**config.mk**
```make
export PLATFORM = ihp-sg13g2
export DESIGN_NAME = yuv2rgb
export DESIGN_NICKNAME = d
export VERILOG_FILES = /design/src/rtl/jpeg_color_pkg.sv /design/src/rtl/yuv_clip8.sv /design/src/rtl/yuv2rgb.sv
export SDC_FILE = /design/constraint.sdc
export NUM_CORES = 1
export LEC_CHECK = 0
export BUFFER_PORTS_ARGS = -buffer_cell sg13g2_buf_2
export CORE_ASPECT_RATIO = 0.8
export CORE_MARGIN = 18
export CORE_UTILIZATION = 25
export DETAILED_ROUTE_END_ITERATION = 8
export HOLD_SLACK_MARGIN = 0.02
export PLACE_DENSITY = 0.41
export SLEW_MARGIN = 5
export SYNTH_ARGS = -nofsm -noshare
export SYNTH_HDL_FRONTEND = slang
export SYNTH_SLANG_ARGS = --single-unit
```
**constraint.sdc**
```tcl
create_clock -name clk -period 6.3 [get_ports clk]
set_clock_uncertainty 0.1 [all_clocks]
set_input_delay 0.945 -clock clk [delete_from_list [all_inputs] [get_ports clk]]
set_output_delay 0.945 -clock clk [all_outputs]
set_load 0.1 [all_outputs]
```
**src/rtl/jpeg_color_pkg.sv**
```systemverilog
// jpeg_color_pkg
// Shared colour-conversion constants for the JPEG datapath. Both the forward
// (RGB -> YCbCr) converter and the inverse (YCbCr -> RGB) converter take
// their coefficients from here so the two directions cannot drift apart.
//
// Contents:
//   FRAC_BITS_DEF  default fixed-point fraction bits (coefficients are x1024)
//   CRV/CGU/CGV/CBU inverse coefficients
//   FWD_*          forward coefficients, one row per output component
//   sum_t/prod_t   datapath types for the inverse pipeline
//   decode_y/sext8 helpers for the level-shifted byte format
package jpeg_color_pkg;

    localparam int FRAC_BITS_DEF = 10;

    // Inverse (YCbCr -> RGB) coefficients, x1024
    localparam int CRV = 1613;
    localparam int CGU = 192;
    localparam int CGV = 479;
    localparam int CBU = 1900;

    // Forward (RGB -> YCbCr) coefficients, x1024, magnitudes per row
    localparam int FWD_Y_R  = 218;
    localparam int FWD_Y_G  = 732;
    localparam int FWD_Y_B  = 74;
    localparam int FWD_CB_R = 117;
    localparam int FWD_CB_G = 395;
    localparam int FWD_CB_B = 512;
    localparam int FWD_CR_R = 512;
    localparam int FWD_CR_G = 465;
    localparam int FWD_CR_B = 47;

    // 21 bits signed holds every intermediate (-243200 .. ~+502k)
    localparam int SUM_W = 21;

    typedef logic signed [SUM_W-1:0] sum_t;

    // Stage-1 register contents: the shifted luma and the four products
    typedef struct packed {
        sum_t y_sh;
        sum_t crv_v;
        sum_t cgu_u;
        sum_t cgv_v;
        sum_t cbu_u;
    } prod_t;

    // Each forward row weights three components that sum to 1.0 (1024);
    // handy as an elaboration-time sanity check in the forward converter.
    function automatic int fwd_row_sum(input int row);
        case (row)
            0:       return FWD_Y_R + FWD_Y_G + FWD_Y_B;
            1:       return FWD_CB_R + FWD_CB_G + FWD_CB_B;
            default: return FWD_CR_R + FWD_CR_G + FWD_CR_B;
        endcase
    endfunction

    // Level-shifted luma byte back to unsigned 0..255: flip the MSB
    function automatic logic [7:0] decode_y(input logic [7:0] ys);
        return {~ys[7], ys[6:0]};
    endfunction

    // Sign-extend a two's-complement chroma byte to the datapath width
    function automatic sum_t sext8(input logic [7:0] b);
        return {{(SUM_W-8){b[7]}}, b};
    endfunction

endpackage

```
**src/rtl/yuv_clip8.sv**
```systemverilog
// yuv_clip8
// Final scaling of one colour channel: arithmetic shift right by FRAC_BITS
// (floor), then clamp to 0..255. Purely combinational; the caller registers.
//
// Ports:
//   sum      in  21  signed fixed-point channel value (rounding already added)
//   pix      out 8   clamped unsigned channel value
//   clipped  out 1   high when the clamp changed the value
module yuv_clip8
    import jpeg_color_pkg::*;
#(
    parameter int FRAC_BITS = FRAC_BITS_DEF
) (
    input  sum_t       sum,
    output logic [7:0] pix,
    output logic       clipped
);

    sum_t shifted;

    assign shifted = sum >>> FRAC_BITS;

    always_comb begin
        pix     = shifted[7:0];
        clipped = 1'b0;
        if (shifted < 0) begin
            pix     = 8'h00;
            clipped = 1'b1;
        end else if (shifted > sum_t'(255)) begin
            pix     = 8'hFF;
            clipped = 1'b1;
        end
    end

endmodule

```
**src/rtl/yuv2rgb.sv**
```systemverilog
// yuv2rgb
// Inverse colour-space converter: level-shifted BT.709 full-range YCbCr
// (JPEG encoder internal format) to 8-bit RGB. Three pipeline stages with a
// valid/ready handshake on both sides and a saturating count of clipped
// output components.
//
//   stage 1: decode bytes, register Y<<10 and the four coefficient products
//   stage 2: register the three rounded 21-bit signed channel sums
//   stage 3: shift/clamp each channel, register into pixel_data_out
//
// Ports:
//   clk              in   1      clock
//   rst              in   1      synchronous reset, active high
//   pixel_data_in    in   24     {Ys, Us, Vs}, each byte component-128
//   pixel_in_valid   in   1      input pixel valid
//   pixel_in_ready   out  1      block accepts a pixel this cycle
//   pixel_data_out   out  24     {R, G, B}
//   pixel_out_valid  out  1      output pixel valid
//   pixel_out_ready  in   1      downstream accepts the output pixel
//   clip_cnt_clr     in   1      synchronous clear of clip_cnt
//   clip_cnt         out  CNT_W  saturating count of clipped components
module yuv2rgb
    import jpeg_color_pkg::*;
#(
    // The coefficients are fixed at x1024; FRAC_BITS only sets the shift
    // and rounding constant, so leave it at 10 unless they are rescaled.
    parameter int FRAC_BITS = FRAC_BITS_DEF,
    parameter int CNT_W     = 16
) (
    input  logic             clk,
    input  logic             rst,
    input  logic [23:0]      pixel_data_in,
    input  logic             pixel_in_valid,
    output logic             pixel_in_ready,
    output logic [23:0]      pixel_data_out,
    output logic             pixel_out_valid,
    input  logic             pixel_out_ready,
    input  logic             clip_cnt_clr,
    output logic [CNT_W-1:0] clip_cnt
);

    localparam sum_t CRV_S = sum_t'(CRV);
    localparam sum_t CGU_S = sum_t'(CGU);
    localparam sum_t CGV_S = sum_t'(CGV);
    localparam sum_t CBU_S = sum_t'(CBU);
    localparam sum_t RND   = sum_t'(1 << (FRAC_BITS - 1));

    // ------------------------------------------------------------------
    // Handshake: a stage advances when empty or when its successor does
    // ------------------------------------------------------------------
    logic v1_reg, v2_reg, v3_reg;
    logic adv1, adv2, adv3;
    logic xfer_in, xfer12, xfer23;

    assign adv3 = ~v3_reg | pixel_out_ready;
    assign adv2 = ~v2_reg | adv3;
    assign adv1 = ~v1_reg | adv2;

    assign pixel_in_ready = adv1;

    assign xfer_in = pixel_in_valid & adv1;
    assign xfer12  = v1_reg & adv2;
    assign xfer23  = v2_reg & adv3;

    always_ff @(posedge clk) begin
        if (rst) begin
            v1_reg <= 1'b0;
            v2_reg <= 1'b0;
            v3_reg <= 1'b0;
        end else begin
            // A stage that advances takes whatever its predecessor holds,
            // including a bubble, which is how bubbles collapse on a stall.
            if (adv1) v1_reg <= pixel_in_valid;
            if (adv2) v2_reg <= v1_reg;
            if (adv3) v3_reg <= v2_reg;
        end
    end

    // ------------------------------------------------------------------
    // Stage 1: decode and multiply
    // ------------------------------------------------------------------
    logic [7:0] y_u;
    sum_t       y_ext, u_s, v_s;
    prod_t      prod_next, prod_reg;

    always_comb begin
        y_u   = decode_y(pixel_data_in[23:16]);
        y_ext = {{(SUM_W-8){1'b0}}, y_u};
        u_s   = sext8(pixel_data_in[15:8]);
        v_s   = sext8(pixel_data_in[7:0]);

        prod_next.y_sh  = y_ext << FRAC_BITS;
        prod_next.crv_v = v_s * CRV_S;
        prod_next.cgu_u = u_s * CGU_S;
        prod_next.cgv_v = v_s * CGV_S;
        prod_next.cbu_u = u_s * CBU_S;
    end

    // Datapath registers carry no reset: their contents are qualified by
    // the stage valids, which are reset.
    always_ff @(posedge clk) begin
        if (xfer_in) prod_reg <= prod_next;
    end

    // ------------------------------------------------------------------
    // Stage 2: rounded channel sums, index 0=R, 1=G, 2=B
    // ------------------------------------------------------------------
    sum_t sum_next [3];
    sum_t sum_reg  [3];

    always_comb begin
        sum_next[0] = prod_reg.y_sh + prod_reg.crv_v + RND;
        sum_next[1] = prod_reg.y_sh - prod_reg.cgu_u - prod_reg.cgv_v + RND;
        sum_next[2] = prod_reg.y_sh + prod_reg.cbu_u + RND;
    end

    generate
        for (genvar gi = 0; gi < 3; gi++) begin : g_sum
            always_ff @(posedge clk) begin
                if (xfer12) sum_reg[gi] <= sum_next[gi];
            end
        end
    endgenerate

    // ------------------------------------------------------------------
    // Stage 3: shift, clamp, register output
    // ------------------------------------------------------------------
    logic [7:0] ch_pix  [3];
    logic       ch_clip [3];

    generate
        for (genvar gi = 0; gi < 3; gi++) begin : g_clip
            yuv_clip8 #(
                .FRAC_BITS (FRAC_BITS)
            ) u_clip (
                .sum     (sum_reg[gi]),
                .pix     (ch_pix[gi]),
                .clipped (ch_clip[gi])
            );
        end
    endgenerate

    logic [23:0] data_out_reg;

    always_ff @(posedge clk) begin
        if (rst) begin
            data_out_reg <= 24'h0;
        end else if (xfer23) begin
            data_out_reg <= {ch_pix[0], ch_pix[1], ch_pix[2]};
        end
    end

    assign pixel_data_out  = data_out_reg;
    assign pixel_out_valid = v3_reg;

    // ------------------------------------------------------------------
    // Clip counter: counted as each pixel moves into stage 3
    // ------------------------------------------------------------------
    logic [1:0]       n_clip;
    logic [CNT_W:0]   cnt_sum;
    logic [CNT_W-1:0] clip_cnt_reg, clip_cnt_next;

    always_comb begin
        n_clip  = {1'b0, ch_clip[0]} + {1'b0, ch_clip[1]} + {1'b0, ch_clip[2]};
        // One spare bit catches the carry so saturation is a single test
        cnt_sum = {1'b0, clip_cnt_reg} + {{(CNT_W-1){1'b0}}, n_clip};
        clip_cnt_next = clip_cnt_reg;
        if (clip_cnt_clr) begin
            clip_cnt_next = '0;
        end else if (xfer23) begin
            clip_cnt_next = cnt_sum[CNT_W] ? '1 : cnt_sum[CNT_W-1:0];
        end
    end

    always_ff @(posedge clk) begin
        if (rst) clip_cnt_reg <= '0;
        else     clip_cnt_reg <= clip_cnt_next;
    end

    assign clip_cnt = clip_cnt_reg;

endmodule

```
-- Word level (Yosys, flattened, before mapping)
Memories as Yosys holds them, arrays and structs flattened.
Cells that the tools add are included.
- register bits after elaboration: 127
- bits in latches: 0
- bits in writable memories: 63
- memory bits (read-only): 0
- input port bits: 29
- output and inout bits: 42
- word-level logic and storage cells: 57
- memories: 1
- $add $sub $neg: 10
- $mul: 4
- div/mod/pow operators: 0
- magnitude comparators: 6
- eq/ne operators: 0
- shift-type cells: 0
- multiplexer cells: 15
- bitwise operators: 10
- reductions and logical operators: 1
- memory list (name ; words ; width ; read ports ; clocked after Yosys merged registers in ; write ports ; RTL line ; RTL):
    sum_reg ; 3 ; 21 ; 3 ; 0 ; 3 ; yuv2rgb.sv:109 ; sum_t sum_reg [3];
- operators with widths (kind ; number):
    21-bit by 11-bit adder with 21-bit output, second input constant ; 3
    8-bit 2-to-1 mux ; 6
    19-bit by 21-bit adder with 21-bit output ; 2
    8-bit by 10-bit multiplier with 18-bit output, second input constant ; 2
    11-bit by 9-bit greater-than comparator with 1-bit output, second input constant ; 3
    11-bit by 1-bit less-than comparator with 1-bit output, second input constant ; 3
    19-bit by 21-bit subtractor with 21-bit output ; 1
    21-bit subtractor ; 1
    8-bit by 12-bit multiplier with 20-bit output, second input constant ; 1
    16-bit by 2-bit adder with 17-bit output ; 1
    16-bit 2-to-1 mux ; 1
    8-bit by 3-bit multiplier with 11-bit output, second input constant ; 1
    1-bit 2-to-1 mux ; 8
    1-bit inverter ; 4
    1-bit AND ; 3
    1-bit OR ; 3
    1-bit by 1-bit adder with 2-bit output ; 1
    2-bit by 1-bit adder with 2-bit output ; 1
    2-bit OR reduction ; 1

-- Depth between registers and ports, before layout
Gate-level depths: netlist (run 1).
An unclocked memory read counts as a cell.
- word-level depth: 8
- gate-level depth with buffers: 18
- mapped depth without buffers: 12

-- Modules after synthesis
From an unflattened synthesis (run 1), not the netlist that was laid out.
- cells, all modules: 2132
- area, all modules: 26914.6 sq um
- by module, submodules not included (module ; times used ; cells each ; area an instance (sq um) ; sequential area each (sq um)):
    yuv2rgb ; 1 ; 2078 ; 26506.4 ; 8181.1
    yuv_clip8 ; 3 ; 18 ; 136.1 ; 0.0

-- Worst setup path before layout (run 1)
OpenSTA, ideal clock, no wires.
- kind: input to register
- start: in pixel_data_in[1]
- end: reg prod_reg[32] (netlist bit)
- setup time: 0.124 ns
- arrival: 2.731 ns
- required time: 6.076 ns
- setup slack: 3.346 ns
- cell stages on the path: 15
- path buffers: 3
- cell sequence: buf_4 xor2_1 buf_4 xnor2_1 mux2_1 and2_1 o21ai_1 buf_1 a22oi_1 nor4_1 a21oi_2 nor2_1 nor4_2 mux2_1 or4_1
- cells in the longest elaborated chain, start to end: 1
- RTL lines (element ; RTL line ; RTL):
    start: declaration ; yuv2rgb.sv:32 ; input logic [23:0] pixel_data_in,
    8-bit by 10-bit multiplier with 18-bit output ; yuv2rgb.sv:95 ; prod_next.cgv_v = v_s * CGV_S;
    end signal: assignment ; yuv2rgb.sv:102 ; if (xfer_in) prod_reg <= prod_next;
    end: declaration ; yuv2rgb.sv:84 ; prod_t prod_next, prod_reg;
Every way passes these cells.
A chain may end at the register's enable or synchronous reset.

-- Worst setup path in the final report (run 1)
- start: in pixel_data_in[2]
- end: reg prod_reg[32] (netlist bit)
Same word-level chain as after synthesis.

==> results of run 1 <==
-- worst max-delay path: cells and delay by family --
family / cells / cell delay, ps
and+or+nand+nor: 3 / 550
muxes: 1 / 140
AOI/OAI and AO/OA: 5 / 860
buffers and inverters: 5 / 810
xor gates and xnor gates: 1 / 210
-- kinds of logic (layout without fill, tap and decap cells) --
group | after synthesis | count (layout) | share of synthesized area
AND/OR/NAND/NOR | 774 | 774 | 0.264
AO/OA/AOI/OAI | 578 | 578 | 0.233
buffers and inverters | 307 | 347 | 0.124
XOR/XNOR | 188 | 188 | 0.110
flip-flops | 128 | 128 | 0.254
multiplexers | 19 | 19 | 0.0139
other | 1 | 128 | 0.000293
-- through the flow --
stage	hold slack (ps)	util	total power, mW
floorplan	162	-	2.52
global placement	178	0.252	2.71
detailed placement	179	0.252	2.72
CTS	185	0.275	4.24
global route	192	0.275	4.45
finish	179	0.275	4.20
-- Yosys cell counts, types with 2 or more instances --
master,n
sg13g2_o21ai_1,256
sg13g2_nand2_1,227
sg13g2_nor2_1,197
sg13g2_a21oi_1,174
sg13g2_xnor2_1,140
sg13g2_buf_1,138
sg13g2_dfrbpq_1,128
sg13g2_nor3_1,86
sg13g2_a22oi_1,58
sg13g2_buf_2,54
sg13g2_inv_1,51
sg13g2_nand3_1,51
sg13g2_nand2b_1,49
sg13g2_xor2_1,48
sg13g2_a221oi_1,45
sg13g2_a21o_1,37
sg13g2_nor2b_1,35
sg13g2_and2_1,29
sg13g2_buf_4,28
sg13g2_buf_8,25
sg13g2_or2_1,21
sg13g2_mux2_1,19
sg13g2_nand4_1,18
sg13g2_nor4_1,12
sg13g2_and3_1,11
sg13g2_nand3b_1,9
sg13g2_a21oi_2,7
sg13g2_buf_16,6
sg13g2_or4_1,6
sg13g2_and4_1,5
sg13g2_inv_2,5
sg13g2_nor2_2,4
sg13g2_nor4_2,4
sg13g2_or3_1,3
sg13g2_nor2b_2,2
sg13g2_nor3_2,2
-- layer usage --
metal   up-vias  GRT usage  share of wire
Metal1     7071          -              -
Metal2     6112      0.142           0.50
Metal3      256      0.110           0.47
Metal4        4   0.000672          0.025
Metal5        -   0.000527         0.0023
-- where the power goes --
group	internal (mW)	total, mW	switching, mW
Combinational	0.482	1.25	0.763
Clock	1.12	1.50	0.376
Sequential	1.35	1.46	0.110
Total	2.95	4.20	1.25
-- layout make-up --
| class | count | area [um2] | share of cell area |
|---|---|---|---|
| Multi-Input combinational cell | 1559 | 15400 | 0.570 |
| Sequential cell | 128 | 6270 | 0.232 |
| Clock buffer | 49 | 2220 | 0.0823 |
| Timing Repair Buffer | 242 | 1880 | 0.0697 |
| Tie cell | 128 | 929 | 0.0344 |
| Inverter | 56 | 314 | 0.0116 |
-- path summary, 6_finish.rpt --
| kind | from | endpoint | slack [ps] | depth (start not counted) |
|---|---|---|---|---|
| min | sum_reg[0][38] | sum_reg[0][38] | 180 | 2 |
| max | pixel_data_in[2] | prod_reg[32] | 2860 | 15 |
| max reg2reg | prod_reg[94] | sum_reg[0][39] | 3750 | 11 |
| min reg2reg | sum_reg[0][38] | sum_reg[0][38] | 180 | 2 |
==> flow_summary_export.csv, run 1 <==
group,metric,value,unit
pwr,p_leak,4550,nW
global_routing,wire_length_of_the_first_global_routing_pass,93100,um
cells_and_area,post_route_cells_drive_above_1_share,0.0680,
floorplanning,initial_utilization,0.252,
route,number_of_violations_reported_at_the_end_of_detailed_routing_iteration_0,696,
route,detailed_routing_wirelength_on_metal2,29800,um
cts,cts_setup_buffers,0,
pwr,pwr_density_cell,156,nW/um2
worst_setup_path,path_class,"in2reg",
route,vias,13400,
worst_setup_path,arr_time_crit_path,3510,ps
cells_and_area,layout_commonest_cell,"sg13g2_o21ai_1",
cts,cts_tree,"built",
flow_run,maxCapViolCount,0,
cts,cts.repair.resized,0,
floorplanning,die_area,123000,um2
cells_and_area,final_cell_mix,"sg13g2_o21ai_1 (256), sg13g2_nand2_1 (227), sg13g2_nor2_1 (197), sg13g2_a21oi_1 (174), sg13g2_buf_1 (172)",
pwr,power.ir.vdd_worst,5.12,mV
timing,fin_crit_sh,0.547,
cts,worstSkewPairLatency,290,ps
global_routing,maximum_number_of_pins_on_one_net_before_global_route_repair,17,
yosys,ys_warn_count,2,
route,detailroute.wirelength.metal3,28200,um
yosys,synth_top_flop_cell,"sg13g2_dfrbpq_1",
cts,postCtsHoldBufs,0,
cells_and_area,nets,2193,
placement,dp.cells,2113,
yosys,synth.avg_cell_area,12.4,um2
route,routed_wirelength,59600,um
yosys,synthesis.instances,1995,
global_routing,grt_overflow_total,0,
worst_setup_path,cp_slowest_stage_delay,250,ps
cts,path_clk_slew,20,ps
timing,worst_slew_pin_slew,446,ps
placement,portBuffers,70,
worst_setup_path,crit_chain,"buf_2 -> buf_1 -> buf_1 -> buf_1 -> buf_1 -> nor2_1 -> a221oi_1 -> o21ai_1 -> xnor2_1 -> a221oi_1 -> nand4_1 -> a21oi_2 -> a21oi_2 -> mux2_1 -> or4_1",
worst_setup_path,critical_path_required,6370,ps
worst_setup_path,worstSetupStartpointType,"primary input",
floorplanning,floorplan.rows,74,
cells_and_area,fillerInstances,6907,
route,metal4_wirelength,1510,um
floorplanning,die_h,317,um
worst_setup_path,critical-path-top-cell-by-count,"sg13g2_buf_1",
route,post-route-drc-count,0,
timing,finalWorstPathRequiredPeriod,3440,ps
floorplanning,tapcell.inserted,0,
yosys,post-synth-top-area-cell,"sg13g2_dfrbpq_1",
yosys,synth.yosys.seq_area_share,0.254,
timing,fin_ws,2860,ps
floorplanning,floorplan.io_pins,71,
route,detail-route-antenna-nets,0,
worst_setup_path,worstSetupEndpointType,"register",
timing,finalMaxSlewViolations,0,
cts,cts_made_buffers,49,
timing,hold_viol,0,
yosys,netlist.area_leader.share,0.254,
timing,pins_over_their_fanout_limit,1,
worst_setup_path,cp_max_stage_cell,"sg13g2_nand4_1",
placement,preCtsSetupSlack,2580,ps
floorplanning,die_w,388,um
cells_and_area,stdcell_area,27000,um2
yosys,yosys_register_bits,128,
placement,place_area,24800,um2
timing,slew-limit-headroom,0.822,
global_routing,antenna_violations_before_repair,0,
timing,totalNegativeSetupSlack,0,ps
cells_and_area,largest_reg_flops,53,
outcome,outcome,"finished with violations",
cells_and_area,layout.cells.non_filler,2162,
cts,root_buffer,"sg13g2_buf_16",
cts,cts.sinks,128,
cts,cts_max_level,5,
global_routing,groute.usage.overall,0.0625,
timing,fmax,0.290,GHz
route,drt_first_pass_iters,4,
yosys,post_synth_main_area_contributors,"sg13g2_dfrbpq_1 (25%), sg13g2_o21ai_1 (9.4%), sg13g2_xnor2_1 (8.2%)",
yosys,synth.cell_area,24700,um2
route,route.detailed.vias_per_inst,6.22,
cells_and_area,flow.area_growth_from_synthesis,9.17,%
outcome,failed_checks,"max-fanout violations",
cts,clock_tree.buffer_depth,3,
worst_setup_path,critical_path_peak_fanout,8,
route,wl_per_cell,27.6,um
global_routing,grt_pass1_vias,13800,
yosys,synth.lib_cells_used.distinct,41,
hold_path,worstHoldPathType,"reg2reg",
timing,report.final.setup_viol,0,
cells_and_area,insertedDiodeCount,0,
timing,grt_setup_unrepaired,"no",
floorplanning,core-area,98300,um2
placement,detailed_place_hpwl,48700,um
placement,gp_congestion,0.478,
Note: power is estimated with default switching activity, not from simulation.
==> run 2: changes to the inputs <==
Clock period 6.3 ns to 3.35 ns, I/O delays scaled along.
==> run 2 against run 1 <==
Effect of this change: the flow still finishes with violations (max-fanout violations); critical path depth fell by 2; wire length rose by 0.25%; sequential power rose by 88%; clock-buffer cell count did not move; via count rose by 0.68%; total power rose by 88%; first-iteration DRC count fell by 1.3%; clock power rose by 88%; hold slack improved by 6.6 ps; core utilization rose by 0.18 points; critical path type unchanged.
==> flow_summary_export.csv, run 2 (synthesized netlist as in run 1, its figures left out) <==
group,metric,value,unit
global_routing,globalRoutemetal2Util,0.144,
cells_and_area,final_cell_mix,"sg13g2_o21ai_1 (256), sg13g2_nand2_1 (227), sg13g2_nor2_1 (197), sg13g2_buf_1 (178), sg13g2_a21oi_1 (174)",
placement,gp_congestion,0.465,
cts,cts_setup_buffers,0,
route,routed_wirelength,59800,um
floorplanning,initial_utilization,0.252,
cells_and_area,stdcell_area,27200,um2
cts,cts_made_buffers,49,
timing,grt_setup_unrepaired,"no",
outcome,failed_checks,"max-fanout violations",
cts,worstSkewPairLatency,290,ps
global_routing,grt_pass1_vias,13900,
global_routing,wire_length_of_the_first_global_routing_pass,92800,um
worst_setup_path,critical_path_peak_fanout,8,
floorplanning,floorplan.io_pins,71,
placement,preCtsSetupSlack,250,ps
timing,slew-limit-headroom,0.826,
timing,totalNegativeSetupSlack,0,ps
worst_setup_path,crit_chain,"buf_2 -> xnor2_1 -> xnor2_1 -> mux2_1 -> o21ai_1 -> nor4_2 -> a221oi_1 -> nor2_2 -> a221oi_1 -> a221oi_1 -> o21ai_1 -> or4_1 -> nand4_1",
timing,fin_crit_sh,0.836,
floorplanning,die_h,317,um
route,vias,13500,
floorplanning,floorplan.rows,74,
timing,hold_viol,0,
global_routing,grt_overflow_total,0,
placement,place_area,25000,um2
pwr,power.ir.vdd_worst,12.5,mV
worst_setup_path,cp_slowest_stage_delay,380,ps
hold_path,worstHoldPathType,"reg2reg",
worst_setup_path,arr_time_crit_path,2860,ps
timing,finalMaxSlewViolations,0,
cells_and_area,finalCoreUtilization,0.277,
worst_setup_path,cp_max_stage_cell,"sg13g2_xnor2_1",
worst_setup_path,critical_path_required,3410,ps
outcome,outcome,"finished with violations",
timing,whs,185,ps
worst_setup_path,worstSetupEndpointType,"register",
cts,cts.sinks,128,
timing,fmax,0.357,GHz
timing,report.final.setup_viol,0,
floorplanning,tapcell.inserted,0,
cells_and_area,insertedDiodeCount,0,
floorplanning,die_area,123000,um2
floorplanning,core-area,98300,um2
worst_setup_path,regToRegSetupSlack,820,ps
route,detail-route-antenna-nets,0,
cells_and_area,largest_reg_flops,53,
cells_and_area,nets,2214,
timing,worst_slew_pin_slew,435,ps
cts,path_clk_slew,20,ps
timing,finalWorstPathRequiredPeriod,2800,ps
floorplanning,die_w,388,um
global_routing,gr-max-usage-layer,"Metal2",
cts,clock_tree.buffer_depth,3,
route,wl_per_cell,27.4,um
route,post-route-drc-count,0,
route,number_of_violations_reported_at_the_end_of_detailed_routing_iteration_0,687,
cts,postCtsHoldBufs,0,
cts,cts.repair.resized,0,
pwr,p_leak,4540,nW
cts,cts_max_level,5,
worst_setup_path,critical-path-top-cell-by-count,"sg13g2_a221oi_1",
global_routing,maximum_number_of_pins_on_one_net_before_global_route_repair,17,
global_routing,groute.usage.overall,0.0627,
route,drt_first_pass_iters,4,
flow_run,maxCapViolCount,0,
global_routing,metal3_usage,0.109,
timing,pins_over_their_fanout_limit,1,
cts,root_buffer,"sg13g2_buf_16",
cells_and_area,post_route_cells_drive_above_1_share,0.0742,
worst_setup_path,worstSetupStartpointType,"primary input",
placement,detailed_place_hpwl,49100,um
cells_and_area,layout_commonest_cell,"sg13g2_o21ai_1",
timing,fin_ws,551,ps
route,route.detailed.vias_per_inst,6.20,
worst_setup_path,path_class,"in2reg",
cts,cts_tree,"built",
pwr,pwr_density_cell,290,nW/um2
global_routing,global_route.usage.metal4,0.000369,
global_routing,antenna_violations_before_repair,0,
cells_and_area,flow.area_growth_from_synthesis,9.89,%
placement,portBuffers,70,
[run 2: cell count changes in the layout (fill, tap and decap cells not counted)]
cell,previous run,this run
sg13g2_buf_2,70,85
sg13g2_buf_1,172,178
[run 2: cell type report]
cell class	count	area, um2
clock buffer	49	2220
fill	6922	71100
inverter	56	314
multi-input combinational	1559	15400
sequential	128	6270
tie	128	929
timing repair buffer	263	2060
[run 2: metal layers]
layer   routed length (um)  part of all wire
Metal2               30300              0.51
Metal3               28100              0.47
Metal4                1330             0.022
Metal5                  29           0.00049
[run 2: final timing paths]
kind | endpoint | from | cells past startpoint
worst min-delay path | sum_reg[0][56] | sum_reg[0][56] | 2
worst max-delay path | prod_reg[16] | pixel_data_in[8] | 13
worst max register to register | sum_reg[0][39] | prod_reg[26] | 12
worst min register to register | sum_reg[0][56] | sum_reg[0][56] | 2
[run 2: worst max-delay path, delay by kind of cell]
family | cells | cell delay [ps]
and+or+nand+nor | 4 | 430
xor gates and xnor gates | 2 | 530
AOI/OAI and AO/OA | 5 | 1060
muxes | 1 | 250
buffers and inverters | 1 | 90
[run 2: stage by stage]
step                std cells  power (mW)
global placement         2134        5.10
floorplan                2122        4.74
CTS                      2183        7.97
detailed placement       2134        5.12
finish                   2183        7.89
global route             2183        8.36
[run 2: power by group]
part | total [mW] | internal (mW) | switching (mW)
registers | 2.74 | 2.53 | 0.214
logic | 2.33 | 0.912 | 1.42
clock network | 2.82 | 2.11 | 0.702
==> run 3: changes to the inputs <==
Clock period 3.35 ns to 2.8 ns, I/O delays scaled along.
==> run 3 against run 2 <==
Effect of this change: hold slack worse by 6.1 ps; sequential share of layout area down 0.86 points; wire length increased by 1.2%; largest cell class unchanged; die area is the same; first-iteration DRC count increased by 6.0%; the run still ends with max-fanout violations unresolved; total power is 21% higher; flip-flop and latch count unchanged; largest power group unchanged; sequential power up 20%; setup slack lost 290 ps; critical path depth down 1; clock power grew 20%.
==> flow_summary_export.csv, run 3 (synthesized netlist as in run 1, its figures left out) <==
group,metric,value,unit
outcome,outcome,"finished with violations",
outcome,failed_checks,"max-fanout violations",
floorplanning,die_area,123000,um2
cts,clock_tree.buffer_depth,3,
pwr,power.ir.vdd_worst,8.54,mV
global_routing,antenna_violations_before_repair,0,
route,routed_wirelength,60400,um
route,route.detailed.vias_per_inst,6.05,
cts,worstSkewPairLatency,290,ps
route,number_of_violations_reported_at_the_end_of_detailed_routing_iteration_0,728,
flow_run,maxCapViolCount,0,
floorplanning,die_h,317,um
global_routing,grt_pass1_vias,14400,
worst_setup_path,arr_time_crit_path,2620,ps
floorplanning,floorplan.rows,74,
hold_path,holdPathStages,2,
placement,portBuffers,70,
floorplanning,tapcell.inserted,0,
timing,report.final.setup_viol,0,
cells_and_area,largest_reg_flops,53,
timing,finalMaxSlewViolations,0,
worst_setup_path,critical_path_required,2870,ps
hold_path,worstHoldPathType,"reg2reg",
floorplanning,die_w,388,um
cells_and_area,insertedDiodeCount,0,
cts,cts_tree,"built",
timing,slew-limit-headroom,0.828,
cts,path_clk_slew,20,ps
timing,totalNegativeSetupSlack,0,ps
placement,place_area,26000,um2
worst_setup_path,worstSetupStartpointType,"register",
placement,dp.cells,2260,
timing,fin_crit_sh,0.908,
timing,finalWorstPathRequiredPeriod,2540,ps
placement,detailed_place_hpwl,50400,um
cts,cts.repair.resized,0,
timing,hold_viol,0,
cells_and_area,flow.area_growth_from_synthesis,14.1,%
route,drt_first_pass_iters,4,
route,post-route-drc-count,0,
worst_setup_path,critical_path_peak_fanout,5,
worst_setup_path,path_class,"reg2reg",
cells_and_area,post_route_cells_drive_above_1_share,0.0780,
hold_path,min_from,"sum_reg[0][59]",
route,wl_per_cell,26.2,um
route,detail-route-antenna-nets,0,
cells_and_area,fillerInstances,6909,
cts,root_buffer,"sg13g2_buf_16",
timing,whs,179,ps
pwr,pwr_density_cell,338,nW/um2
cells_and_area,nets,2340,
cells_and_area,final_cell_mix,"sg13g2_buf_1 (286), sg13g2_o21ai_1 (256), sg13g2_nand2_1 (227), sg13g2_nor2_1 (197), sg13g2_a21oi_1 (174)",
cells_and_area,layout.cells.non_filler,2309,
worst_setup_path,ff2ff_path_depth,12,
worst_setup_path,rr_startpoint,"prod_reg[23]",
floorplanning,floorplan.io_pins,71,
timing,grt_setup_unrepaired,"no",
cts,cts_made_buffers,49,
cts,cts.sinks,128,
global_routing,maximum_number_of_pins_on_one_net_before_global_route_repair,17,
cts,postCtsHoldBufs,0,
floorplanning,core-area,98300,um2
worst_setup_path,startpoint,"prod_reg[23]",
cts,cts_max_level,5,
cells_and_area,stdcell_area,28200,um2
timing,fmax,0.393,GHz
global_routing,groute.usage.overall,0.0634,
cells_and_area,finalCoreUtilization,0.287,
cts,cts_setup_buffers,0,
pwr,p_leak,4480,nW
floorplanning,initial_utilization,0.252,
global_routing,grt_overflow_total,0,
worst_setup_path,worstSetupEndpointType,"register",
route,vias,14000,
global_routing,wire_length_of_the_first_global_routing_pass,94100,um
timing,worst_slew_pin_slew,432,ps
cells_and_area,layout_commonest_cell,"sg13g2_buf_1",
placement,gp_congestion,0.468,
timing,pins_over_their_fanout_limit,1,
-- run 3: cell types whose count changed in the layout (fill, tap and decap cells not counted), sizes merged --
cell,before,now
buf,312,438
-- run 3: worst paths after layout --
check	endpoint	slack (ps)
setup / recovery	sum_reg[0][39]	260
hold / removal	sum_reg[0][59]	180
hold reg to reg	sum_reg[0][59]	180
setup reg to reg	sum_reg[0][39]	260
-- run 3: metrics by stage --
| step | total power [mW] | worst slack (ps) |
|---|---|---|
| floorplan | 5.67 | 371 |
| global placement | 6.17 | 88.9 |
| detailed placement | 6.20 | 36.0 |
| CTS | 9.61 | 258 |
| global route | 10.1 | 55.7 |
| finish | 9.53 | 257 |
-- run 3: final cells by class --
cell class | instances | area (um2) | area share
clock buffers | 49 | 2220 | 0.0787
inverters | 56 | 314 | 0.0111
multi-input cells | 1559 | 15400 | 0.545
flip-flops and latches | 128 | 6270 | 0.222
tie cells | 128 | 929 | 0.0329
repair buffers | 389 | 3110 | 0.110
-- run 3: critical path, stage by stage (launching register included) --
cell             delay, ps
sg13g2_dfrbpq_1        180
sg13g2_nor4_2          250
sg13g2_a21oi_2         110
sg13g2_o21ai_1         170
sg13g2_a221oi_1        220
sg13g2_a221oi_1        230
sg13g2_a21o_2          150
sg13g2_a221oi_1        150
sg13g2_or3_2           210
sg13g2_o21ai_1         100
sg13g2_nand4_1         270
sg13g2_mux2_1          180
sg13g2_a21o_1          100
-- run 3: report_power, final --
part,internal [mW],total (mW),switching [mW]
clock network,2.53,3.37,0.836
registers,3.03,3.28,0.252
logic,1.16,2.89,1.72
total,6.72,9.53,2.81
-- run 3: per-layer routing --
layer   wire (um)  vias up  global-route usage
Metal4        962        4            0.000201
Metal3      29000      193               0.113
Metal5        105        -            0.000333
Metal2      30400     6403               0.142
Metal1          -     7374                   -
